**config.mk**
```make
export PLATFORM = ihp-sg13g2
export DESIGN_NAME = ps2_key_decoder
export DESIGN_NICKNAME = d
export VERILOG_FILES = /design/src/rtl/ps2_key_decoder.sv
export SDC_FILE = /design/constraint.sdc
export NUM_CORES = 1
export LEC_CHECK = 0
export BUFFER_PORTS_ARGS = -buffer_cell sg13g2_buf_4
export CAP_MARGIN = 0
export CORE_MARGIN = 22
export CORE_UTILIZATION = 55
export DETAILED_ROUTE_END_ITERATION = 8
export PLACE_DENSITY = 0.92
export SETUP_SLACK_MARGIN = 0.4
export SLEW_MARGIN = 30
export SYNTH_ARGS = -nofsm -noshare
export SYNTH_HDL_FRONTEND = slang
export SYNTH_SLANG_ARGS = --single-unit
```
**constraint.sdc**
```tcl
create_clock -name i_clk -period 1.7 [get_ports i_clk]
set_input_delay 0.085 -clock i_clk [delete_from_list [all_inputs] [get_ports i_clk]]
set_output_delay 0.085 -clock i_clk [all_outputs]
set_load 0.02 [all_outputs]
```
**src/rtl/ps2_key_decoder.sv**
```systemverilog
// rtl/ps2_key_decoder.sv - PS/2 scan-code decoder: pops receiver FIFO, resolves E0/F0, emits key events.
// Optional ASCII table enabled by defining PS2_KEY_DECODER_ASCII_EN.
module ps2_key_decoder #(
  parameter int          COUNT_W = 8,
  parameter logic [7:0]  SHIFT_L = 8'h12,
  parameter logic [7:0]  SHIFT_R = 8'h59
) (
  input  logic               i_clk,
  input  logic               i_rst,
  input  logic [7:0]         i_ps2_data,
  input  logic               i_ps2_ready,
  output logic               o_nextdata_n,
  output logic               o_key_valid,
  output logic [7:0]         o_key_code,
  output logic               o_key_ext,
  output logic               o_key_break,
  output logic               o_key_repeat,
  output logic               o_key_pressed,
  output logic [7:0]         o_key_ascii,
  output logic [COUNT_W-1:0] o_key_count
);

  typedef enum logic [1:0] {S_IDLE, S_POP, S_PROC} state_t;

  state_t             state_q, state_d;
  logic [7:0]         byte_q, byte_d;
  logic               nextdata_q, nextdata_d;
  logic               valid_q, valid_d;
  logic [7:0]         code_q, code_d;
  logic               ext_q, ext_d;
  logic               brk_q, brk_d;
  logic               rep_q, rep_d;
  logic               pressed_q, pressed_d;
  logic [COUNT_W-1:0] count_q, count_d;
  logic               ext_pend_q, ext_pend_d;
  logic               brk_pend_q, brk_pend_d;
  logic [7:0]         held_code_q, held_code_d;
  logic               held_ext_q, held_ext_d;
  logic               shift_q, shift_d;
  logic               is_mod, held_match;

  assign is_mod     = !ext_pend_q && (byte_q == SHIFT_L || byte_q == SHIFT_R);
  assign held_match = ({ext_pend_q, byte_q} == {held_ext_q, held_code_q});

  always_ff @(posedge i_clk) begin
    if (i_rst) begin
      state_q     <= S_IDLE;
      byte_q      <= 8'h00;
      nextdata_q  <= 1'b1;
      valid_q     <= 1'b0;
      code_q      <= 8'h00;
      ext_q       <= 1'b0;
      brk_q       <= 1'b0;
      rep_q       <= 1'b0;
      pressed_q   <= 1'b0;
      count_q     <= '0;
      ext_pend_q  <= 1'b0;
      brk_pend_q  <= 1'b0;
      held_code_q <= 8'h00;
      held_ext_q  <= 1'b0;
      shift_q     <= 1'b0;
    end else begin
      state_q     <= state_d;
      byte_q      <= byte_d;
      nextdata_q  <= nextdata_d;
      valid_q     <= valid_d;
      code_q      <= code_d;
      ext_q       <= ext_d;
      brk_q       <= brk_d;
      rep_q       <= rep_d;
      pressed_q   <= pressed_d;
      count_q     <= count_d;
      ext_pend_q  <= ext_pend_d;
      brk_pend_q  <= brk_pend_d;
      held_code_q <= held_code_d;
      held_ext_q  <= held_ext_d;
      shift_q     <= shift_d;
    end
  end

  always_comb begin
    state_d = state_q;
    case (state_q)
      S_IDLE:  if (i_ps2_ready) state_d = S_POP;
      S_POP:   state_d = S_PROC;
      S_PROC:  state_d = S_IDLE;
      default: state_d = S_IDLE;
    endcase
  end

`ifdef PS2_KEY_DECODER_ASCII_EN
  logic [7:0] ascii_q, ascii_d;

  function automatic logic [7:0] ascii_of(input logic [7:0] c, input logic up);
    logic [7:0] a;
    a = 8'h00;
    case (c)
      8'h1C: a = 8'h61; 8'h32: a = 8'h62; 8'h21: a = 8'h63; 8'h23: a = 8'h64;
      8'h24: a = 8'h65; 8'h2B: a = 8'h66; 8'h34: a = 8'h67; 8'h33: a = 8'h68;
      8'h43: a = 8'h69; 8'h3B: a = 8'h6A; 8'h42: a = 8'h6B; 8'h4B: a = 8'h6C;
      8'h3A: a = 8'h6D; 8'h31: a = 8'h6E; 8'h44: a = 8'h6F; 8'h4D: a = 8'h70;
      8'h15: a = 8'h71; 8'h2D: a = 8'h72; 8'h1B: a = 8'h73; 8'h2C: a = 8'h74;
      8'h3C: a = 8'h75; 8'h2A: a = 8'h76; 8'h1D: a = 8'h77; 8'h22: a = 8'h78;
      8'h35: a = 8'h79; 8'h1A: a = 8'h7A;
      8'h45: a = 8'h30; 8'h16: a = 8'h31; 8'h1E: a = 8'h32; 8'h26: a = 8'h33;
      8'h25: a = 8'h34; 8'h2E: a = 8'h35; 8'h36: a = 8'h36; 8'h3D: a = 8'h37;
      8'h3E: a = 8'h38; 8'h46: a = 8'h39;
      8'h29: a = 8'h20;
      8'h5A: a = 8'h0D;
      default: a = 8'h00;
    endcase
    if (up && a >= 8'h61 && a <= 8'h7A) a = a - 8'h20;
    return a;
  endfunction

  always_ff @(posedge i_clk) begin
    if (i_rst) ascii_q <= 8'h00;
    else       ascii_q <= ascii_d;
  end

  always_comb begin
    ascii_d = ascii_q;
    if (state_q == S_PROC && byte_q != 8'hE0 && byte_q != 8'hF0)
      ascii_d = (ext_pend_q || is_mod) ? 8'h00 : ascii_of(byte_q, shift_q);
  end

  assign o_key_ascii = ascii_q;
`else
  assign o_key_ascii = 8'h00;
`endif

  always_comb begin
    byte_d      = byte_q;
    nextdata_d  = nextdata_q;
    valid_d     = 1'b0;
    code_d      = code_q;
    ext_d       = ext_q;
    brk_d       = brk_q;
    rep_d       = rep_q;
    pressed_d   = pressed_q;
    count_d     = count_q;
    ext_pend_d  = ext_pend_q;
    brk_pend_d  = brk_pend_q;
    held_code_d = held_code_q;
    held_ext_d  = held_ext_q;
    shift_d     = shift_q;
    case (state_q)
      S_IDLE: begin
        if (i_ps2_ready) begin
          byte_d     = i_ps2_data;
          nextdata_d = 1'b0;
        end
      end
      S_POP: nextdata_d = 1'b1;
      S_PROC: begin
        if (byte_q == 8'hE0) begin
          ext_pend_d = 1'b1;
        end else if (byte_q == 8'hF0) begin
          brk_pend_d = 1'b1;
        end else begin
          valid_d    = 1'b1;
          code_d     = byte_q;
          ext_d      = ext_pend_q;
          brk_d      = brk_pend_q;
          rep_d      = 1'b0;
          ext_pend_d = 1'b0;
          brk_pend_d = 1'b0;
          if (is_mod) begin
            shift_d = !brk_pend_q;
          end else if (!brk_pend_q) begin
            // Typematic repeat of the held key must not bump the press counter.
            if (pressed_q && held_match) begin
              rep_d = 1'b1;
            end else begin
              held_code_d = byte_q;
              held_ext_d  = ext_pend_q;
              pressed_d   = 1'b1;
              count_d     = count_q + COUNT_W'(1);
            end
          end else if (held_match) begin
            pressed_d = 1'b0;
          end
        end
      end
      default: ;
    endcase
  end

  assign o_nextdata_n  = nextdata_q;
  assign o_key_valid   = valid_q;
  assign o_key_code    = code_q;
  assign o_key_ext     = ext_q;
  assign o_key_break   = brk_q;
  assign o_key_repeat  = rep_q;
  assign o_key_pressed = pressed_q;
  assign o_key_count   = count_q;

endmodule

```
==> run summary, run 1 <==
source of the worst register-to-register timing path -> byte_q[6]
final cell count without fillers -> 343
detail-routed net length per standard cell -> 21.9 um
number of global-route vias before repair -> 1,763
final setup TNS -> 0 ns
Largest delay share family, worst path -> simple AND/OR/NAND/NOR gates
clock insertion delay at the later pin of the skew report -> 0.23 ns
total iterations of the first detailed-routing run -> 4
maximum number of pins on one net before global-route repair -> 9
number of nets with antenna violations after detailed routing -> 0
Metal4 WL post-DR -> 347 um
WP depth -> 8
clock tree buffer depth -> 2
path category of the worst min-delay check -> primary input to flop
Hold WS -> 0.0205 ns
placement-stage worst setup slack -> 0.210 ns
CTS tree -> built
final count of hold timing violations -> 0
antenna cell count -> 0
sequential element share of the synthesized area -> 54.8%
Max Clock Skew -> 0.00379 ns
time the worst path needs with I/O delays and setup -> 1.37 ns
Crit path buffers/inverters -> 2
maximum clock frequency -> 731 MHz
average via count per standard cell -> 5.35
buffer cell driving the clock tree root -> sg13g2_buf_4
Least-Margin Pin Slew -> 0.318 ns
count of hold-fix buffers inserted at cts -> 0
number of buffers added by the clock tree synthesis step -> 9
power density over the cells -> 398 nW/um^2
commonest cells in the synthesized netlist -> 60 x sg13g2_nand2_1, 43 x sg13g2_dfrbpq_1, 33 x sg13g2_a21oi_1
Worst Path Max Fanout -> 6
number of antenna violations at the first check in global routing -> 0
via count of the routed design -> 1,834
fraction of synthesized cell area taken by the top area cell type -> 54.8%
total routed wire length on the Metal2 layer -> 4.12 mm
Total Die Area -> 16,300 sq um
largest stage delay on the critical path -> 0.21 ns
Critical Path Source -> byte_q[6]
Yosys warning count -> 1
Post-Route Utilization -> 75.7%
H-Tree Level Count -> 3
Seq cells post-synth -> 43
Req. time, crit path -> 1.79 ns
distinct cell type count of the synthesized netlist -> 31
leading cell type by number of instances after synthesis -> sg13g2_nand2_1
leakage power summed over all cells -> 136 nW
most area-hungry cell type in the Yosys netlist -> sg13g2_dfrbpq_1
worst min-delay path startpoint -> i_rst
post-route worst setup slack -> 0.332 ns
slew margin rel. -> 87.3%
Metal3 Wirelength -> 3.03 mm
signal arrival time at the worst endpoint -> 1.46 ns
detailed-route DRC error count -> 0
unrepaired setup endpoints after global routing -> true
post-synthesis instance area -> 3840 sq um
post-synthesis instance total -> 232
multi-input gate area in the final layout -> 1500 sq um
IO Pins -> 41
post-synthesis average cell area -> 16.6 sq um
number of clock sinks -> 43
half-perimeter wire length after placement -> 5.25 mm
number of max-fanout violations in the final report -> 0
crit path max-delay cell type -> sg13g2_dfrbpq_2
# Max-Cap Violations -> 0
post-route clock period utilization -> 80.5%
Overall Global Routing Usage -> 6.18%
ratio of cells with drive above 1 in the final layout -> 19.5%
overflow left after global routing -> 0
dominant synthesized flop cell -> sg13g2_dfrbpq_1
count of filler cells inserted in the layout -> 267
Core Box Area -> 6590 sq um
Area growth syn-to-layout -> 29.9%
Synth area leaders -> sg13g2_dfrbpq_1 55%, sg13g2_nand2_1 11%, sg13g2_a21oi_1 7.8%, sg13g2_xnor2_1 3.8%, sg13g2_buf_1 3.0%
number of pins exceeding their max-slew limit in the final report -> 0
weighted congestion at the end of routability-driven global placement -> 0.505
cell breakdown of the critical path -> nor2b_2 > a22oi_1 > o21ai_1 > buf_2 > nor3_2 > buf_8 > nand4_1 > a21oi_2
net total in the final layout -> 351
die width -> 128 um
number of port buffers -> 32
number of cells on the worst hold path -> 2
number of failing setup endpoints in the final timing report -> 0
clock slew at reported path FFs -> 0.05 ns
Storage cell area -> 2120 sq um
Total Wirelength -> 7.50 mm
drt initial violations -> 77
Setup crit start kind -> flop
die outline height -> 128 um
critical setup path kind -> flop to flop
dpl cells -> 306
initial cell density of the core -> 58.3%
crit path capture type -> flop
number of core rows -> 21
first-pass GRT wire length -> 11.1 mm
run status -> finished, final reports clean
cell depth of the worst flop-to-flop path -> 8
Tap Cells -> 0
peak ir drop on the vdd network -> 4.47 mV
==> registers in the layout, summed over array words and instances (netlist names) <==
register / cells
o_key_break: 1
o_key_repeat: 1
o_key_code: 8
o_key_valid: 1
ext_pend_q: 1
held_code_q: 8
o_nextdata_n: 1
brk_pend_q: 1
state_q: 2
byte_q: 8
o_key_ext: 1
o_key_pressed: 1
held_ext_q: 1
o_key_count: 8
==> metrics by stage <==
stage / instance area, sq um / total power [W]
5_1_grt: 4990 / 0.00204
4_1_cts: 4820 / 0.00197
3_5_place_dp: 4550 / 0.00154
2_1_floorplan: 4200 / 0.00151
6_report: 4990 / 0.00199
3_3_place_gp: 4550 / 0.00154
==> layout make-up <==
type	count	area share, %
flip-flops and latches	43	42.5
repair buffers	68	16.2
tie cells	51	7.42
clock inverters	5	0.546
multi-input cells	162	30.2
clock buffers	9	2.62
inverters	5	0.546
==> placed cells by master, fill, tap and decap left out, drive strengths merged, types with 2 or more instances in the layout <==
cell type | Yosys | layout
nand4 | 4 | 4
inv | 5 | 10
and4 | 2 | 2
mux2 | 2 | 2
nand3b | 3 | 3
xnor2 | 10 | 10
nor4 | 2 | 2
or3 | 3 | 3
nand3 | 2 | 2
tiehi | 1 | 43
buf | 20 | 77
a21oi | 34 | 34
nor2b | 7 | 7
a22oi | 2 | 2
nand2b | 5 | 5
o21ai | 6 | 6
nand2 | 60 | 60
nor3 | 4 | 4
tielo | 1 | 8
nor2 | 13 | 13
dfrbpq | 43 | 43
==> worst register-to-register path, stage delays in order (launching register included) <==
cell and delay, ns:
sg13g2_dfrbpq_2 0.21, sg13g2_nor2b_2 0.10, sg13g2_a22oi_1 0.13, sg13g2_o21ai_1 0.14
sg13g2_buf_2 0.11, sg13g2_nor3_2 0.14, sg13g2_buf_8 0.12, sg13g2_nand4_1 0.17
sg13g2_a21oi_2 0.12
==> logic make-up after synthesis <==
logic type	share of synthesized area [%]
other cells	0.378
mux	0.945
flops	54.8
buf+inv	6.00
simple gates	23.9
compound gates	10.2
xor+xnor	3.78
==> power by group <==
part | switching, W | internal, W
clock network | 0.000224 | 0.000203
logic | 0.0000817 | 0.0000617
registers | 0.0000190 | 0.00140
==> repair_timing <==
item                                    4_1_cts  5_1_grt
hold endpoints to repair                      0        0
pin swaps                                     5       10
gates resized for setup                      11       11
endpoints found under the setup margin       20       21
gates cloned                                  0        0
setup buffers                                 9       14
==> path summary, 6_finish.rpt <==
kind | endpoint | slack (ns)
worst min register to register | o_key_code[6] | 0.31
worst max register to register | o_key_count[5] | 0.33
worst min-delay path | held_code_q[0] | 0.02
worst max-delay path | o_key_count[5] | 0.33
==> routing by layer <==
| layer | up-vias | share of wire, % | track usage (%) |
|---|---|---|---|
| Metal5 | - | 0 | 0 |
| Metal3 | 61 | 40 | 8.97 |
| Metal2 | 815 | 55 | 16.6 |
| Metal4 | 0 | 4.6 | 0.176 |
| Metal1 | 958 | - | - |
(Power assumes the default switching activity.)
==> run 2, diff against run 1 <==
CORE_UTILIZATION = 50   (was 55)
PLACE_DENSITY = 0.88   (was 0.92)
clock period = 1.2 ns   (was 1.7 ns; I/O delays follow)
==> run summary, run 2 (synthesized netlist as in run 1, its figures left out) <==
run status -> finished with violations
failing checks -> setup timing
number of antenna violations at the first check in global routing -> 0 (unchanged)
number of core rows -> 23 (+9.5%)
clock power share -> 22.2% (+0.7 points)
drt initial violations -> 145 (+88%)
overflow left after global routing -> 0 (unchanged)
worst min-delay path startpoint -> i_ps2_data[4]
time the worst path needs with I/O delays and setup -> 1.44 ns (+0.0713 ns)
Max Clock Skew -> 0.00686 ns (+0.00307 ns)
weighted congestion at the end of routability-driven global placement -> 0.511 (+1.2%)
final cell count without fillers -> 376 (+9.6%)
commonest non-fill, non-tap cells in the layout -> 45 x sg13g2_buf_1, 43 x sg13g2_tiehi, 41 x sg13g2_buf_4
Core Box Area -> 7600 sq um (+15%)
net switching power of the design -> 0.000524 W (+62%)
leakage power summed over all cells -> 170 nW (+25%)
critical setup path kind -> flop to flop
leading cell type in the layout, fill and taps excluded -> sg13g2_buf_1
Area growth syn-to-layout -> 47.6%
buffer cell driving the clock tree root -> sg13g2_buf_4
ratio of cells with drive above 1 in the final layout -> 33.0% (+13 points)
proportion of power drawn by flip-flops and latches -> 68.0% (-3.3 points)
first-pass GRT wire length -> 12.7 mm (+14%)
Setup crit start kind -> flop
signal arrival time at the worst endpoint -> 1.54 ns (+0.08 ns)
Critical Path Source -> byte_q[6]
final count of hold timing violations -> 0 (unchanged)
post-route clock period utilization -> 120% (+39 points)
destination of the worst register-to-register timing path -> o_key_count[5]
number of cells on the worst hold path -> 3 (+1)
number of nets with antenna violations after detailed routing -> 0 (unchanged)
die width -> 132 um (+3.2%)
antenna cell count -> 0 (unchanged)
Overall Global Routing Usage -> 6.55% (+0.37 points)
Worst Path Max Fanout -> 5 (-1)
total iterations of the first detailed-routing run -> 4 (unchanged)
number of failing setup endpoints in the final timing report -> 18 (+18)
clock insertion delay at the later pin of the skew report -> 0.23 ns (about the same)
Total Wirelength -> 9.56 mm (+28%)
Total Die Area -> 17,300 sq um (+6.5%)
Post-Route Utilization -> 74.7% (-1.0 points)
maximum clock frequency -> 695 MHz (-5.0%)
power density over the cells -> 519 nW/um^2 (+30%)
source of the worst register-to-register timing path -> byte_q[6]
detailed-route DRC error count -> 0 (unchanged)
initial cell density of the core -> 50.6% (-7.7 points)
via count of the routed design -> 2,126 (+16%)
clock slew at reported path FFs -> 0.05 ns (about the same)
crit path capture type -> flop
number of global-route vias before repair -> 1,966 (+12%)
number of clock sinks -> 43 (unchanged)
Least-Margin Pin Slew -> 0.225 ns (-0.0934 ns)
peak ir drop on the vdd network -> 10.4 mV (+130%)
path category of the worst min-delay check -> primary input to flop
Hold Path Sink -> byte_q[4]
H-Tree Level Count -> 3 (unchanged)
Tap Cells -> 0 (unchanged)
Req. time, crit path -> 1.30 ns (-0.49 ns)
crit path max-delay cell type -> sg13g2_dfrbpq_2
cell depth of the worst flop-to-flop path -> 8 (unchanged)
clock tree buffer depth -> 2 (unchanged)
final setup TNS -> -2.77 ns (-2.77 ns)
dpl cells -> 316 (+3.3%)
number of max-fanout violations in the final report -> 0 (unchanged)
CTS tree -> built
die outline height -> 132 um (+3.2%)
post-route worst setup slack -> -0.239 ns (-0.571 ns)
number of pins exceeding their max-slew limit in the final report -> 0 (unchanged)
number of port buffers -> 32 (unchanged)
slew margin rel. -> 91.0% (+3.7 points)
cell breakdown of the critical path -> nor2b_2 > a22oi_1 > o21ai_1 > buf_1 > nor3_2 > buf_2 > nand4_1 > a21oi_1
IO Pins -> 41 (unchanged)
average via count per standard cell -> 5.65 (+5.7%)
number of buffers added by the clock tree synthesis step -> 9 (unchanged)
largest stage delay on the critical path -> 0.21 ns (about the same)
Gate power share -> 9.8% (+2.6 points)
unrepaired setup endpoints after global routing -> true
net total in the final layout -> 382 (+8.8%)
setup slack, reg-to-reg -> -0.24 ns (-0.57 ns)
maximum number of pins on one net before global-route repair -> 9 (unchanged)
half-perimeter wire length after placement -> 5.44 mm (+3.7%)
detail-routed net length per standard cell -> 25.4 um (+16%)
Sw Ratio -> 17.8% (+1.5 points)
Int Pwr -> 0.00242 W (+46%)
# Max-Cap Violations -> 0 (unchanged)
## run 2: cell count changes in the layout (fill, tap and decap cells not counted), moves of 14 or more
cell	before	now
sg13g2_nand2_2	1	25
sg13g2_nand2_1	59	35
sg13g2_a21oi_1	32	18
sg13g2_a21oi_2	2	16
sg13g2_buf_1	26	45
## run 2: routing by layer
layer | wire length (um) | vias up | track usage (%)
Metal1 | - | 1029 | -
Metal2 | 5100 | 970 | 17.9
Metal3 | 3500 | 125 | 9.36
Metal4 | 965 | 2 | 0
Metal5 | 1 | - | 0
## run 2: final cells by class
| class | count | area [sq um] |
|---|---|---|
| Clock buffer | 11 | 145 |
| Clock inverter | 5 | 27.2 |
| Fill cell | 292 | 1930 |
| Inverter | 5 | 27.2 |
| Multi-Input combinational cell | 162 | 1720 |
| Sequential cell | 43 | 2120 |
| Tie cell | 51 | 370 |
| Timing Repair Buffer | 99 | 1260 |
## run 2: worst max-delay path by stage
stage	slack [ns]	depth (start not counted)	endpoint
2_1_floorplan	0.04	8	held_code_q[0]
3_3_place_gp	-0.02	7	held_ext_q
3_5_place_dp	-0.05	7	held_code_q[2]
4_1_cts	-0.04	7	o_key_count[2]
5_1_grt	-0.30	8	o_key_count[5]
6_report	-0.24	8	o_key_count[5]
## run 2: power by group through the flow
stage	clock, W	combinational (W)	sequential, W
after CTS	0.000647	0.000226	0.00200
after detailed placement	0	0.000172	0.00203
after global placement	0	0.000169	0.00203
final	0.000653	0.000288	0.00200
after floorplan	0	0.000122	0.00203
after global routing	0.000715	0.000308	0.00200
## run 2: through the flow
step | hold WS [ns] | instance area (sq um) | worst slack (ns) | total power, W
after detailed placement | 0.234 | 4650 | -0.0467 | 0.00220
after global routing | 0.00197 | 5670 | -0.301 | 0.00303
final | 0.000572 | 5670 | -0.239 | 0.00294
after global placement | 0.232 | 4650 | -0.0163 | 0.00219
after CTS | 0.00224 | 5320 | -0.0436 | 0.00288
after floorplan | 0.166 | 4230 | 0.0396 | 0.00215
## run 2: critical path, delay by kind of cell, from the launching register on
kind	cells	cell delay, ns
buffers and inverters	2	0.28
DFF	1	0.21
AOI/OAI and AO/OA	3	0.38
and+or+nand+nor	3	0.44
## run 2: what timing repair did
action,CTS,global route
endpoints found under the setup margin,40,40
pin swaps,22,15
setup buffers,21,17
cloned,0,0
gates resized for setup,54,25
endpoints found under the hold margin,3,3
hold buffers,3,3
==> run 3, diff against run 2 <==
CELL_PAD_IN_SITES_DETAIL_PLACEMENT = 0   (was unset)
CELL_PAD_IN_SITES_GLOBAL_PLACEMENT = 2   (was unset)
CORE_UTILIZATION = 33   (was 50)
==> run summary, run 3 (synthesized netlist as in run 1, its figures left out) <==
Crit path buffers/inverters -> 1 (-1)
failing checks -> hold timing, setup timing
first-pass GRT wire length -> 12.1 mm (-4.5%)
net total in the final layout -> 376 (-1.6%)
number of antenna violations at the first check in global routing -> 0 (unchanged)
drt initial violations -> 115 (-21%)
count of hold-fix buffers inserted at cts -> 8 (+5)
H-Tree Level Count -> 3 (unchanged)
number of nets with antenna violations after detailed routing -> 0 (unchanged)
# Max-Cap Violations -> 0 (unchanged)
placement-stage worst setup slack -> -0.0619 ns (-0.0151 ns)
Total Power Consumption -> 0.00290 W (-1.5%)
peak ir drop on the vdd network -> 6.61 mV (-37%)
count of filler cells inserted in the layout -> 709 (+140%)
weighted congestion at the end of routability-driven global placement -> 0.502 (-1.8%)
largest stage delay on the critical path -> 0.23 ns (+0.02 ns)
ratio of cells with drive above 1 in the final layout -> 31.1% (-1.9 points)
crit path capture type -> flop
number of port buffers -> 32 (unchanged)
number of global-route vias before repair -> 2,009 (+2.2%)
final count of hold timing violations -> 5 (+5)
proportion of power drawn by flip-flops and latches -> 69.0% (+1.0 points)
number of core rows -> 28 (+22%)
buffer cell driving the clock tree root -> sg13g2_buf_4
total iterations of the first detailed-routing run -> 4 (unchanged)
Area growth syn-to-layout -> 42.2%
number of max-fanout violations in the final report -> 0 (unchanged)
antenna cell count -> 0 (unchanged)
Worst Path Max Fanout -> 7 (+2)
Int Pwr -> 0.00241 W (-0.51%)
WP depth -> 7 (-1)
clock insertion delay at the later pin of the skew report -> 0.24 ns (about the same)
detailed-route DRC error count -> 0 (unchanged)
half-perimeter wire length after placement -> 5.62 mm (+3.3%)
die outline height -> 152 um (+15%)
Max Clock Skew -> 0.00896 ns (+0.00210 ns)
number of buffers added by the clock tree synthesis step -> 9 (unchanged)
Total Die Area -> 23,100 sq um (+33%)
Setup crit start kind -> flop
clock slew at reported path FFs -> 0.05 ns (about the same)
Post-Route Utilization -> 48.0% (-27 points)
unrepaired setup endpoints after global routing -> true
cell breakdown of the critical path -> xnor2_1 > nand3_1 > nor4_2 > or3_1 > buf_8 > o21ai_1 > a21oi_1
cell depth of the worst flop-to-flop path -> 7 (-1)
signal arrival time at the worst endpoint -> 1.34 ns (-0.20 ns)
number of clock sinks -> 43 (unchanged)
number of failing setup endpoints in the final timing report -> 15 (-3)
via count of the routed design -> 1,833 (-14%)
crit path max-delay cell type -> sg13g2_dfrbpq_2
run status -> finished with violations
path category of the worst min-delay check -> primary input to flop
Overall Global Routing Usage -> 4.59% (-2.0 points)
slew margin rel. -> 92.3% (+1.2 points)
Req. time, crit path -> 1.31 ns (about the same)
number of pins exceeding their max-slew limit in the final report -> 0 (unchanged)
maximum clock frequency -> 811 MHz (+17%)
Gate power share -> 8.9% (-0.9 points)
detail-routed net length per standard cell -> 20.1 um (-21%)
Hold WS -> -0.0213 ns (-0.0219 ns)
IO Pins -> 41 (unchanged)
die width -> 152 um (+15%)
leakage power summed over all cells -> 392 nW (+130%)
Largest delay share family, worst path -> simple AND/OR/NAND/NOR gates
post-route clock period utilization -> 103% (-17 points)
leading cell type in the layout, fill and taps excluded -> sg13g2_tiehi
Tap Cells -> 0 (unchanged)
average via count per standard cell -> 4.95 (-12%)
time the worst path needs with I/O delays and setup -> 1.23 ns (-0.207 ns)
post-route worst setup slack -> -0.0323 ns (+0.207 ns)
clock power share -> 22.1% (about the same)
Total Wirelength -> 7.45 mm (-22%)
maximum number of pins on one net before global-route repair -> 9 (unchanged)
clock tree buffer depth -> 2 (unchanged)
overflow left after global routing -> 0 (unchanged)
initial cell density of the core -> 33.8% (-17 points)
number of cells on the worst hold path -> 2 (-1)
critical setup path kind -> flop to flop
commonest non-fill, non-tap cells in the layout -> 43 x sg13g2_tiehi, 41 x sg13g2_buf_4, 37 x sg13g2_nand2_1, 37 x sg13g2_buf_1, 31 x sg13g2_dfrbpq_1
net switching power of the design -> 0.000492 W (-6.1%)
Least-Margin Pin Slew -> 0.194 ns (-0.0310 ns)
final setup TNS -> -0.310 ns (+2.46 ns)
Core Box Area -> 11,400 sq um (+50%)
Sw Ratio -> 17.0% (-0.83 points)
CTS tree -> built
power density over the cells -> 531 nW/um^2 (+2.2%)
## run 3: layout make-up
class	count	area [sq um]	area share [%]
clock buffers	11	145	2.66
repair buffers	93	1100	20.1
multi-input cells	162	1670	30.5
tie cells	51	370	6.78
inverters	5	27.2	0.498
clock inverters	5	27.2	0.498
flip-flops and latches	43	2130	39.0
## run 3: power groups by stage
| stage | Combinational [W] | Sequential [W] | Clock (W) |
|---|---|---|---|
| finish | 0.000258 | 0.00200 | 0.000642 |
| global route | 0.000285 | 0.00200 | 0.000733 |
| CTS | 0.000228 | 0.00200 | 0.000669 |
| detailed placement | 0.000187 | 0.00203 | 0 |
| global placement | 0.000186 | 0.00203 | 0 |
| floorplan | 0.000122 | 0.00203 | 0 |
## run 3: per-stage QoR
stage | cell area [sq um] | hold slack, ns | std cells
2_1_floorplan | 4230 | 0.166 | 281
3_3_place_gp | 4740 | 0.222 | 324
4_1_cts | 5250 | -0.0293 | 363
6_report | 5460 | -0.0213 | 370
5_1_grt | 5460 | -0.0373 | 370
3_5_place_dp | 4740 | 0.225 | 324
## run 3: path summary, 6_finish.rpt
check | startpoint | to | slack [ns]
worst min-delay path | i_rst | o_key_break | -0.02
worst min register to register | o_key_ext | o_key_ext | 0.30
worst max-delay path | byte_q[0] | o_key_count[5] | -0.03
worst max register to register | byte_q[0] | o_key_count[5] | -0.03
## run 3: metal layers
metal	track usage (%)	vias to the layer above	routed length [um]
Metal1	-	1013	-
Metal2	11.8	808	4210
Metal3	7.14	12	3190
Metal4	0.0394	0	51
Metal5	0	-	0
## run 3: timing repair
item,in CTS,in global routing
endpoints found under the hold margin,13,5
setup buffers,15,7
pin swaps,20,32
setup endpoints to repair,40,41
resized for setup,21,37
